<file path="src/rtl/rst_ctrl_pkg.sv">
// Shared state encodings and elaboration helpers for the reset generator.
package rst_ctrl_pkg;

  typedef enum logic [1:0] {
    ST_ASSERT    = 2'd0,
    ST_WAIT_LOCK = 2'd1,
    ST_STRETCH   = 2'd2,
    ST_RUN       = 2'd3
  } rst_state_e;

  // Bits needed to count up to v-1; never less than 1.
  function automatic int clog2(input int v);
    int r;
    r = 0;
    while ((1 << r) < v) r++;
    return (r < 1) ? 1 : r;
  endfunction

endpackage

</file>
<file path="src/rtl/sync_chain.sv">
// Multi-flop synchronizer with an asynchronous clear/set to a fixed value.
module sync_chain #(
  parameter int   STAGES  = 2,
  parameter logic RST_VAL = 1'b0
) (
  input  logic clk_i,
  input  logic clr_i,
  input  logic d_i,
  output logic q_o
);

  logic [STAGES-1:0] stages_q;

  always_ff @(posedge clk_i or posedge clr_i) begin
    if (clr_i) stages_q <= {STAGES{RST_VAL}};
    else       stages_q <= {stages_q[STAGES-2:0], d_i};
  end

  assign q_o = stages_q[STAGES-1];

endmodule

</file>
<file path="src/rtl/rst_ctrl_gen.sv">
// Reset generator: async-assert / sync-deassert reset gated on filtered PLL lock
// plus a stretch interval, with a level-sensitive software reset request.
module rst_ctrl_gen
  import rst_ctrl_pkg::*;
#(
  parameter int SYNC_STAGES    = 2,
  parameter int LOCK_FILTER    = 4,
  parameter int STRETCH_CYCLES = 16,
  parameter int CNT_W          = 5
) (
  input  logic       clk,
  input  logic       clr,
  input  logic       pll_lock,
  input  logic       ext_rst_req,
  output logic       rst_out,
  output logic       rst_n_out,
  output logic       ready,
  output logic [1:0] rst_state,
  output logic       lock_lost
);

  localparam int CNT_MAX = (LOCK_FILTER > STRETCH_CYCLES) ? LOCK_FILTER : STRETCH_CYCLES;

  if (CNT_W < clog2(CNT_MAX)) begin : g_bad_cnt_w
    $error("rst_ctrl_gen: CNT_W too narrow for LOCK_FILTER/STRETCH_CYCLES");
  end

  logic rel_q;
  logic lock_s;

  sync_chain #(.STAGES(SYNC_STAGES), .RST_VAL(1'b1)) u_rel_sync (
    .clk_i (clk),
    .clr_i (clr),
    .d_i   (1'b0),
    .q_o   (rel_q)
  );

  sync_chain #(.STAGES(SYNC_STAGES), .RST_VAL(1'b0)) u_lock_sync (
    .clk_i (clk),
    .clr_i (clr),
    .d_i   (pll_lock),
    .q_o   (lock_s)
  );

  rst_state_e       state_q, state_d;
  logic [CNT_W-1:0] lock_cnt_q, lock_cnt_d;
  logic [CNT_W-1:0] stretch_cnt_q, stretch_cnt_d;
  logic             lock_lost_q, lock_lost_d;
  logic             rst_out_q, rst_n_out_q, ready_q;

  always_ff @(posedge clk or posedge clr) begin
    if (clr) begin
      state_q       <= ST_ASSERT;
      lock_cnt_q    <= '0;
      stretch_cnt_q <= '0;
      lock_lost_q   <= 1'b0;
      rst_out_q     <= 1'b1;
      rst_n_out_q   <= 1'b0;
      ready_q       <= 1'b0;
    end else begin
      state_q       <= state_d;
      lock_cnt_q    <= lock_cnt_d;
      stretch_cnt_q <= stretch_cnt_d;
      lock_lost_q   <= lock_lost_d;
      rst_out_q     <= (state_d != ST_RUN);
      rst_n_out_q   <= (state_d == ST_RUN);
      ready_q       <= (state_d == ST_RUN);
    end
  end

  // Same-edge priority: lock loss beats ext_rst_req beats counter progress.
  always_comb begin
    state_d       = state_q;
    lock_cnt_d    = lock_cnt_q;
    stretch_cnt_d = stretch_cnt_q;
    lock_lost_d   = lock_lost_q;
    case (state_q)
      ST_ASSERT: begin
        if (!rel_q) state_d = ST_WAIT_LOCK;
      end
      ST_WAIT_LOCK: begin
        if (!lock_s) begin
          lock_cnt_d = '0;
        end else if (lock_cnt_q == CNT_W'(LOCK_FILTER - 1)) begin
          state_d       = ST_STRETCH;
          lock_cnt_d    = '0;
          stretch_cnt_d = '0;
        end else begin
          lock_cnt_d = lock_cnt_q + CNT_W'(1);
        end
      end
      ST_STRETCH: begin
        if (!lock_s) begin
          state_d       = ST_WAIT_LOCK;
          lock_cnt_d    = '0;
          stretch_cnt_d = '0;
        end else if (ext_rst_req) begin
          stretch_cnt_d = '0;
        end else if (stretch_cnt_q == CNT_W'(STRETCH_CYCLES - 1)) begin
          state_d       = ST_RUN;
          stretch_cnt_d = '0;
        end else begin
          stretch_cnt_d = stretch_cnt_q + CNT_W'(1);
        end
      end
      ST_RUN: begin
        if (!lock_s) begin
          state_d     = ST_WAIT_LOCK;
          lock_cnt_d  = '0;
          lock_lost_d = 1'b1;
        end else if (ext_rst_req) begin
          state_d       = ST_STRETCH;
          stretch_cnt_d = '0;
        end
      end
      default: state_d = ST_ASSERT;
    endcase
  end

  assign rst_out   = rst_out_q;
  assign rst_n_out = rst_n_out_q;
  assign ready     = ready_q;
  assign rst_state = state_q;
  assign lock_lost = lock_lost_q;

endmodule
</file>
<file path="config.mk">
export PLATFORM = asap7
export DESIGN_NAME = rst_ctrl_gen
export DESIGN_NICKNAME = d
export VERILOG_FILES = /design/src/rtl/rst_ctrl_pkg.sv /design/src/rtl/sync_chain.sv /design/src/rtl/rst_ctrl_gen.sv
export SDC_FILE = /design/constraint.sdc
export NUM_CORES = 1
export LEC_CHECK = 0
export BUFFER_PORTS_ARGS = -buffer_cell BUFx2_ASAP7_75t_R
export CAP_MARGIN = 15
export CORE_ASPECT_RATIO = 0.7
export CORE_MARGIN = 0.5
export CORE_UTILIZATION = 45
export CORNER = TC
export CTS_CLUSTER_DIAMETER = 30
export DETAILED_ROUTE_END_ITERATION = 7
export GPL_TIMING_DRIVEN = 0
export HOLD_SLACK_MARGIN = 15.0
export PLACE_DENSITY = 0.65
export SETUP_SLACK_MARGIN = 30.0
export SYNTH_ARGS = -nofsm -noshare
export SYNTH_HDL_FRONTEND = slang
export SYNTH_SLANG_ARGS = --single-unit
</file>
<file path="constraint.sdc">
# times in ps, capacitances in fF
create_clock -name clk -period 400 [get_ports clk]
set_clock_uncertainty 10 [all_clocks]
set_input_delay 40 -clock clk [delete_from_list [all_inputs] [get_ports clk]]
set_output_delay 40 -clock clk [all_outputs]
set_load 0.5 [all_outputs]
</file>
* Word level (Yosys, flattened, before mapping)
Cells that the tools add are included.
** Operators by class
- Reductions and logical operators :: 7
- Bitwise operators :: 1
- Shifts and indexed selects :: 0
- Add/subtract/negate cells :: 2
- Multiplexer cells :: 21
- Multipliers :: 0
- Eq/ne operators :: 12
- Order comparisons :: 0
- Divide/modulo/power cells :: 0
** Operators with widths (number)
- 5-bit two-way mux :: 10
- 2-bit two-way mux :: 8
- 5-bit one-hot mux with 3 select lines :: 1
- 5-bit by 1-bit adder with 5-bit output, second input constant :: 2
- 5-bit one-hot mux with 2 select lines :: 1
- 2-bit inequality test, second input constant :: 4
- 2-bit one-hot mux with 4 select lines :: 1
- 2-bit equality test, second input constant :: 3
- 5-bit by 2-bit equality test with 1-bit output, second input constant :: 1
- 5-bit by 4-bit equality test with 1-bit output, second input constant :: 1
- 5-bit AND reduction :: 1
- 2-bit by 1-bit inequality test with 1-bit output, second input constant :: 2
- 2-bit AND reduction :: 2
- 3-bit nonzero test :: 1
- 2-bit by 1-bit equality test with 1-bit output, second input constant :: 1
- 2-bit logical NOT :: 1
- 2-bit nonzero test :: 1
- 2-bit OR reduction :: 1
- 1-bit NOT :: 1
** Word-level totals
- Bits of input ports :: 4
- Bits in read-only memories :: 0
- Output and inout bits :: 6
- Bits in registers :: 19
- Latch bits :: 0
- RAM bits :: 0
- Memories kept :: 0

* Logic depth before layout (Yosys ltp)
Gate-level depths: netlist of the first run.
- Word-level depth :: 6
- Gate-level depth with buffers :: 5
- Mapped depth without buffers :: 4

* By module
Synthesis of the first run repeated with hierarchy kept, for this count alone.
** Second synthesis, totals
- Cell total of the unflattened synthesis :: 107
- Area, all modules :: 15.178 µm²
** Modules (own cells, without submodules)
- rst_ctrl_gen :: cells an instance 95, instances 1, seq. area each 5.686 µm², area an instance 13.137 µm²
- sync_chain :: cells an instance 6, instances 2, seq. area each 0.758 µm², area an instance 1.021 µm²

* Least setup slack after synthesis of the first run
OpenSTA, ideal clock, no wires.
- Path kind :: reg-to-reg
- Start point :: register lock_cnt_q[0]
- End point :: register rst_out_q (netlist: rst_out)
- Data required time :: 366.1 ps
- Clock period less this slack :: 231.1 ps
- Library setup time :: 23.9 ps
- Buffers on the path :: 0
- Path slack :: 168.9 ps
- Data arrival time :: 197.1 ps
- Cell stages (with the launch flop) :: 5
- Cells stage by stage :: DFFASRHQNx1 -> OR2x2 -> OR4x2 -> OA211x2 -> NAND2x1
** On the way
- Word-level cells in the longest chain between the ends :: 5
** RTL lines
- start: declaration :: line rst_ctrl_gen.sv:46 : logic [CNT_W-1:0] lock_cnt_q, lock_cnt_d;
- start signal: assignment :: line rst_ctrl_gen.sv:62 : lock_cnt_q <= lock_cnt_d;
- 5-bit by 2-bit equality test with 1-bit output :: line rst_ctrl_gen.sv:84 : end else if (lock_cnt_q == CNT_W'(LOCK_FILTER - 1)) begin
- 2-bit two-way mux :: line rst_ctrl_gen.sv:84
- 2-bit two-way mux :: line rst_ctrl_gen.sv:82 : if (!lock_s) begin
- 2-bit one-hot mux with 4 select lines :: line rst_ctrl_gen.sv:77 : case (state_q)
- 2-bit inequality test :: line rst_ctrl_gen.sv:65 : rst_out_q <= (state_d != ST_RUN);
- end signal: assignment :: line rst_ctrl_gen.sv:65
- end: declaration :: line rst_ctrl_gen.sv:49 : logic rst_out_q, rst_n_out_q, ready_q;
Every way passes these cells.
A chain may end at the register's enable or synchronous reset.

* Worst setup path in the final report of the first run
- Start point :: register state_q[1] (netlist: rst_state[1])
- End point :: register stretch_cnt_q[1]
** On the way
- Word-level cells in the longest chain between the ends :: 3
- Elaborated cells between the ends (all ways) :: 10
- Those cells by class :: 7 x eq/ne; 1 x mux; 2 x reduce/logical
** RTL lines
- start: declaration :: line rst_ctrl_gen.sv:45 : rst_state_e state_q, state_d;
- start signal: assignment :: line rst_ctrl_gen.sv:61 : state_q <= state_d;
- 2-bit by 1-bit equality test with 1-bit output / 2-bit equality test (equally long branches) :: line rst_ctrl_gen.sv:77
- 2-bit by 1-bit inequality test with 1-bit output (no line) (tied with other cells)
- 5-bit AND reduction (no line)
- end signal: assignment :: line rst_ctrl_gen.sv:63 : stretch_cnt_q <= stretch_cnt_d;
- end: declaration :: line rst_ctrl_gen.sv:47 : logic [CNT_W-1:0] stretch_cnt_q, stretch_cnt_d;
Parallel ways exist; a longest one is shown, timed or not.

==> results of run 1 <==
power by group through the flow:
stage	Combinational, uW	Clock (uW)	Sequential (uW)
6_report	49.5	26.5	59.5
5_1_grt	52.3	28.5	59.9
4_1_cts	49.4	27.2	59.3
3_5_place_dp	48.8	0	60.8
3_3_place_gp	48.4	0	60.5
2_1_floorplan	39.2	0	59.8
area by class of cell:
type | instances | area, um^2 | area share, %
buffer | 4 | 0.350 | 2.03
clock buffer | 4 | 0.292 | 1.69
inverter | 19 | 0.875 | 5.07
multi-input combinational | 57 | 5.80 | 33.6
sequential | 19 | 7.20 | 41.7
tap | 34 | 0.991 | 5.74
tie | 20 | 0.875 | 5.07
timing repair buffer | 12 | 0.875 | 5.07
registers in the layout, summed over array words and instances, names as in the netlist:
register              flops
rst_out                   1
stretch_cnt_q             5
lock_cnt_q                5
u_lock_sync.stages_q      2
lock_lost                 1
rst_state                 2
ready                     1
u_rel_sync.stages_q       2
worst max-delay path by stage:
stage                                    to  slack [ps]  cells past startpoint
2_1_floorplan             rst_out$_DFF_PP1_         169                      4
3_3_place_gp      lock_cnt_q[4]$_DFFE_PP0P_         160                      4
3_5_place_dp              rst_out$_DFF_PP1_         158                      4
4_1_cts                        rst_state[0]         153                      3
5_1_grt                        rst_state[0]         146                      3
6_report       stretch_cnt_q[1]$_DFFE_PP0P_         151                      4
timing repair:
| action | 4_1_cts | 5_1_grt |
|---|---|---|
| endpoints found under the setup margin | 0 | 0 |
| hold endpoints to repair | 1 | 0 |
| hold buffers | 3 | 0 |
cell usage in the layout (no fill, tap or decap), drive strengths merged:
master     count
TIELO          1
AO21           5
AND2           3
NOR2           4
DFFASRHQN     19
OA21           3
BUF           20
AO221          1
OR3            7
OR2            1
AND4           4
NAND2          6
OA211          3
AOI21          1
NAND3          1
OAI21          2
INV           19
AO32           7
TIEHI         19
AND3           3
OR5            2
AND5           1
OR4            3
through the flow:
| step | util, % | instance area, um^2 | total power [uW] | hold WS, ps |
|---|---|---|---|---|
| after floorplan | - | 15.1 | 99.0 | 19.6 |
| after global placement | 54.5 | 16.8 | 109 | 35.6 |
| after detailed placement | 54.5 | 16.8 | 110 | 35.5 |
| after CTS | 56.2 | 17.3 | 136 | 20.1 |
| after global routing | 56.2 | 17.3 | 141 | 21.0 |
| final | 56.2 | 17.3 | 135 | 20.0 |
layer usage:
layer	wire (um)	global-route usage [%]
M6	0	0
M3	107	12.7
M2	95	17.8
M4	24	3.08
M5	5	1.80
M7	0	0
critical path, cell delays in order, from the launching register on:
cell         delay (ps)
DFFASRHQNx1          82
INVx3                27
AND4x1               55
AO32x1               36
AO21x2               22
kinds of logic after synthesis:
| family | Yosys count | synth area share [%] |
|---|---|---|
| AOI/OAI and AO/OA | 22 | 17.1 |
| and+or+nand+nor | 35 | 23.4 |
| buffers and inverters | 23 | 8.55 |
| other | 2 | 0.611 |
| DFF | 19 | 50.3 |
==> impl_metrics.toml, run 1 <==
[die]
die_w_um = 7.74
num_io_pins = 10
die_y_um = 5.72
rows = 17
die_area_um2 = 44.3
core_area_um2 = 30.7
start_util_pct = 46.6

[placement]
dpl.hpwl_um = 173
gp_congestion = 0.481
dp.cells = 162
io_buffers = 9
place_worst_setup_slack_ps = 158

[timing]
setup_violations = 0
setup_slack_ps = 151
rsz0062_at_grt = "false"
tightest_slew_ps = 169
setup_tns_ps = 0
max_freq_mhz = 4010
finalCritPeriodShare_pct = 62.4
slew_headroom_pct = 47.2
min_period_ps = 249
slew_viol_final = 0
finalHoldViolCount = 0

[cts]
cts_setup_buffers = 0
cts_buffers = 3
htreeDepth = 1
root_buffer = "BUFx2"
clk_path_buf_depth = 2
clkSinkCount = 19
clk_latency_ps = 45
cts_resized = 0
cts.reportedPaths.clkPinSlew_ps = 31
cts_tree = "done"

[pwr]
power.share.clock_pct = 19.6
cellLeakagePower_uw = 0.0119
p_int_uw = 85.3
p_per_area_nw_per_um2 = 7840
peakVddDrop_v = 0.00159
switching_power_uw = 50.1
swShare_pct = 37.0
combPwrFrac_pct = 36.5
seqPwrFrac_pct = 43.9

[critical_path]
cp-start-kind = "flip-flop"
ff2ff_setup_slack_ps = 151
cp_max_fo = 9
crit_start = "rst_state[1]$_DFF_PP0_"
r2r-start = "rst_state[1]$_DFF_PP0_"
worstPathArrival_ps = 269
cp-end-kind = "flip-flop"
required_ps = 420
r2r_end = "stretch_cnt_q[1]$_DFFE_PP0P_"
critical_path_class = "reg2reg"
reg2reg_depth = 4

[global_routing]
grt_max_degree = 20
grt_pass1_wl_um = 388
grt_pass1_vias = 935
track_usage_pct = 7.11
gr-total-overflow = 0

[route]
drt_iter0_drc = 40
final_antenna_net_count = 0
vias = 1042
wl_per_cell_um = 1.38
viasPerCell = 6.17
drc = 0
drt_wl_total_um = 233
dr.pass1.iters = 2

[synthesis]
synth_top_cell_area_share_pct = 50.3
synth_seq_cells = 19
syn_area_per_cell_um2 = 0.142
synthArstFlopShare_pct = 100
synth_top_cell_by_area = "DFFASRHQNx1"
ys_types = 30
yosysWarnings = 1
synth-seq-area-share_pct = 50.3
synth_commonest_cells = "19 x DFFASRHQNx1, 17 x INVx1, 7 x AO32x1, 7 x OR3x1, 6 x NAND2x1"
synthTopCellsByArea = "DFFASRHQNx1 50%, AO32x1 5.7%, INVx1 5.2%"
synth_cells = 101
synth_area_um2 = 14.3
synth_ff_type = "DFFASRHQNx1"
yosysMostFrequentCell = "DFFASRHQNx1"

[run]
drv_cap = 0

[layout]
final_cells = 169
antennaDiodeCount = 0
nFillCells = 165
layout-drive-gt1-share_pct = 27.4
nets = 140
syn_to_final_growth_pct = 20.6

[run_status]
status = "complete, no violations"

[hold_path]
hold_path_class = "in2async"
(Power assumes the default switching activity.)
==> run 2: changes to the inputs <==
Clock period 400 ps to 240 ps, I/O delays scaled along.
==> impl_metrics.toml, run 2 (same netlist as run 1, synthesis figures left out) <==
[run_status]
status = "complete, no violations"

[cts]
root_buffer = "BUFx2"
clk_latency_ps = 45
htreeDepth = 1
clkSinkCount = 19
cts_tree = "done"
cts_buffers = 3
cts.reportedPaths.clkPinSlew_ps = 31
clk_path_buf_depth = 2

[global_routing]
grtUsagem4_pct = 2.89
grt_max_degree = 20
gr-total-overflow = 0
gr-usage-m3_pct = 13.5
grt_pass1_vias = 947
grt_busiest_layer = "M2"
grt_pass1_wl_um = 397
track_usage_pct = 7.18
m2_usage_pct = 17.8

[hold_path]
hold_start = "pll_lock"
hold_path_class = "in2reg"

[die]
die_y_um = 5.72
num_io_pins = 10
core_area_um2 = 30.7
die_area_um2 = 44.3
rows = 17
start_util_pct = 46.6
die_w_um = 7.74

[pwr]
p_per_area_nw_per_um2 = 13500
peakVddDrop_v = 0.00342
seqPwrFrac_pct = 36.1
totalPowerFinal_uw = 268
combPwrFrac_pct = 47.5
power.share.clock_pct = 16.4
switching_power_uw = 93.4
cellLeakagePower_uw = 0.0169
p_int_uw = 175
swShare_pct = 34.8

[layout]
antennaDiodeCount = 0
layout_common_cells = "19 x BUFx3, 19 x DFFASRHQNx1, 19 x TIEHIx1, 17 x INVx1, 16 x BUFx2"
largestRegisters = "lock_cnt_q x5, stretch_cnt_q x5"
layout-drive-gt1-share_pct = 39.1
utilization_pct = 64.4
nets = 161
syn_to_final_growth_pct = 38.3
nFillCells = 172

[timing]
setup_violations = 0
slew_headroom_pct = 48.4
whs_ps = 16.7
slew_viol_final = 0
max_freq_mhz = 4220
tightest_slew_ps = 165
rsz0062_at_grt = "true"
min_period_ps = 237
finalHoldViolCount = 0
setup_slack_ps = 3.09
setup_tns_ps = 0
finalCritPeriodShare_pct = 98.7

[route]
drt_iter0_drc = 36
dr.pass1.iters = 3
vias = 1116
drc = 0
final_antenna_net_count = 0
drt_wl_total_um = 249
viasPerCell = 5.87
wl_per_cell_um = 1.31

[critical_path]
cp-end-kind = "flip-flop"
cp_slowest_cell = "DFFASRHQNx1"
cp-start-kind = "flip-flop"
crit_path_max_incr_delay_ps = 79
cp_max_fo = 4
r2r-start = "lock_cnt_q[2]$_DFFE_PP0P_"
worstPathCellList = "OR3x1, OR5x1, OAI21x1, AO32x1"
required_ps = 258
critical_path_class = "reg2reg"
worstPathArrival_ps = 255
crit_start = "lock_cnt_q[2]$_DFFE_PP0P_"

[run]
drv_cap = 0

[placement]
dpl.hpwl_um = 168
io_buffers = 9
place_worst_setup_slack_ps = 1.84
gp_congestion = 0.483
## run 2: what timing repair did
item,4_1_cts,5_1_grt
gates resized for setup,6,11
endpoints found under the hold margin,17,0
setup buffers,10,9
hold buffers,4,0
gates cloned,1,0
pin swaps,6,12
endpoints found under the setup margin,14,14
## run 2: worst paths after layout
check	end	slack, ps	cells after the start
max in group asynchronous	rst_out$_DFF_PP1_	126	3
min	u_lock_sync.stages_q[0]$_DFF_PP0_	17	4
max reg2reg	lock_cnt_q[4]$_DFFE_PP0P_	3	4
min in group asynchronous	u_lock_sync.stages_q[0]$_DFF_PP0_	20	3
min reg2reg	u_rel_sync.stages_q[1]$_DFF_PP1_	36	1
max	lock_cnt_q[4]$_DFFE_PP0P_	3	4
## run 2: critical path, delay by kind of cell, from the launching register on
kind / cells / cell delay, ps
AOI/OAI and AO/OA: 2 / 36
DFF: 1 / 79
and+or+nand+nor: 2 / 94
## run 2: area by class of cell
class	count	area, um^2	share of cell area, %
sequential	19	7.20	36.4
multi-input combinational	57	6.11	30.9
timing repair buffer	33	2.90	14.7
tap	34	0.991	5.01
inverter	19	0.919	4.64
tie	20	0.875	4.42
buffer	4	0.510	2.58
clock buffer	4	0.292	1.47
## run 2: power groups by stage
| stage | clock [uW] | combinational [uW] | sequential (uW) |
|---|---|---|---|
| global route | 47.3 | 133 | 97.6 |
| CTS | 44.9 | 106 | 96.9 |
| global placement | 0 | 80.3 | 101 |
| detailed placement | 0 | 80.2 | 101 |
| floorplan | 0 | 65.0 | 99.6 |
| finish | 43.9 | 127 | 96.9 |
## run 2: routing by layer
layer	share of wire [%]	wire length, um
M2	41	102
M3	49	123
M4	8.0	20
M5	0.80	2
M6	0	0
M7	0	0
## run 2: per-stage QoR
stage	cells	area [um^2]
2_1_floorplan	119	15.1
3_3_place_gp	162	16.8
3_5_place_dp	162	16.8
4_1_cts	181	18.5
5_1_grt	190	19.8
6_report	190	19.8
==> run 3: changes to the inputs <==
Settings changed: CORE_MARGIN 0.5 to 1, HOLD_SLACK_MARGIN 15.0 to 2.0.
==> impl_metrics.toml, run 3 (same netlist as run 1, synthesis figures left out) <==
[die]
die_w_um = 8.74
start_util_pct = 46.6
die_area_um2 = 58.7
die_y_um = 6.72
num_io_pins = 10
core_area_um2 = 30.7
rows = 17

[critical_path]
path_buf_inv = 0
cp_num_cells = 4
required_ps = 262
crit_family = "simple AND/OR/NAND/NOR gates"
cp-start-kind = "flip-flop"
worstPathArrival_ps = 254
critical_path_class = "reg2reg"
r2r_end = "stretch_cnt_q[2]$_DFFE_PP0P_"
crit_start = "lock_cnt_q[2]$_DFFE_PP0P_"
crit_path_max_incr_delay_ps = 77
r2r-start = "lock_cnt_q[2]$_DFFE_PP0P_"
ff2ff_setup_slack_ps = 8
cp_slowest_cell = "DFFASRHQNx1"
worstSetupEndpoint = "stretch_cnt_q[2]$_DFFE_PP0P_"
cp-end-kind = "flip-flop"
cp_max_fo = 4
reg2reg_depth = 4
worstPathCellList = "NAND3x1, OR5x1, AND3x2, AO221x2"

[cts]
clk_latency_ps = 46
htreeDepth = 1
cts_buffers = 3
clk_path_buf_depth = 2
cts_tree = "done"
root_buffer = "BUFx2"
clkSinkCount = 19
cts.reportedPaths.clkPinSlew_ps = 33

[global_routing]
grt_max_degree = 20
track_usage_pct = 6.01
grt_pass1_vias = 1013
grt_pass1_wl_um = 441
gr-total-overflow = 0

[timing]
slew_viol_final = 0
slew_headroom_pct = 48.7
max_freq_mhz = 4300
setup_violations = 0
min_period_ps = 232
rsz0062_at_grt = "true"
finalHoldViolCount = 0
setup_tns_ps = 0
finalCritPeriodShare_pct = 96.8
tightest_slew_ps = 164

[pwr]
p_per_area_nw_per_um2 = 14400
totalPowerFinal_uw = 286
peakVddDrop_v = 0.00368
cellLeakagePower_uw = 0.0172

[route]
final_antenna_net_count = 0
wl_m4_um = 24
wl_per_cell_um = 1.43
dr.pass1.iters = 3
vias = 1127
viasPerCell = 5.93
drc = 0
drt_iter0_drc = 38
m2Wirelength_um = 107
drt_wl_total_um = 271
routed-wl-m3_um = 136

[hold_path]
hold_path_class = "in2async"

[layout]
nets = 161
layout_common_cells = "19 x DFFASRHQNx1, 19 x TIEHIx1, 18 x BUFx3, 16 x INVx1, 15 x BUFx2"
nFillCells = 163
layout-drive-gt1-share_pct = 39.7
antennaDiodeCount = 0
largestRegisters = "lock_cnt_q x5, stretch_cnt_q x5"
syn_to_final_growth_pct = 38.5

[run_status]
status = "complete, no violations"

[placement]
gp_congestion = 0.485
io_buffers = 9
dpl.hpwl_um = 176

[run]
drv_cap = 0
## run 3: layout make-up
type	instances	area, um^2	area share [%]
multi-input combinational	57	5.93	29.9
buffer	4	0.452	2.28
tie	20	0.875	4.41
timing repair buffer	33	3.02	15.2
tap	34	0.991	5.00
clock buffer	4	0.423	2.13
sequential	19	7.20	36.3
inverter	19	0.933	4.71
## run 3: repair_timing
action / in CTS / in global routing
setup buffers: 17 / 3
endpoints found under the hold margin: 1 / 0
hold buffers: 3 / 0
setup endpoints to repair: 14 / 14
cloned: 1 / 0
gates resized for setup: 6 / 8
pin swaps: 7 / 5
## run 3: worst min-delay path by stage
stage / startpoint / end / slack, ps / cells past startpoint
after global placement: pll_lock / u_lock_sync.stages_q[0]$_DFF_PP0_ / 20 / 1
after floorplan: pll_lock / u_lock_sync.stages_q[0]$_DFF_PP0_ / 4 / 0
final: clr / u_lock_sync.stages_q[1]$_DFF_PP0_ / 2 / 2
after global routing: clr / u_lock_sync.stages_q[1]$_DFF_PP0_ / 6 / 2
after CTS: clr / u_lock_sync.stages_q[1]$_DFF_PP0_ / 3 / 2
after detailed placement: pll_lock / u_lock_sync.stages_q[0]$_DFF_PP0_ / 20 / 1
## run 3: where the power goes
group | switching [uW] | internal [uW]
registers | 10.7 | 85.3
logic | 58.2 | 73.1
clock network | 28.1 | 30.3
total | 97.1 | 189
## run 3: per-layer routing
| metal | track usage (%) | vias to the layer above | part of all wire [%] |
|---|---|---|---|
| M1 | - | 442 | - |
| M2 | 13.2 | 615 | 39 |
| M3 | 12.4 | 65 | 50 |
| M4 | 2.59 | 5 | 8.9 |
| M5 | 1.18 | 0 | 1.1 |
| M6 | 0 | 0 | 0 |
| M7 | 0 | - | 0 |
## run 3: through the flow
step	cell area [um^2]	cells	worst slack, ps	hold slack, ps	utilization [%]
floorplan	15.1	119	13.4	3.62	-
global placement	16.8	162	1.89	19.7	54.6
detailed placement	16.8	162	3.16	19.6	54.6
CTS	19.2	187	10.2	2.66	62.5
global route	19.8	190	3.82	6.34	64.5
finish	19.8	190	7.61	1.77	64.5
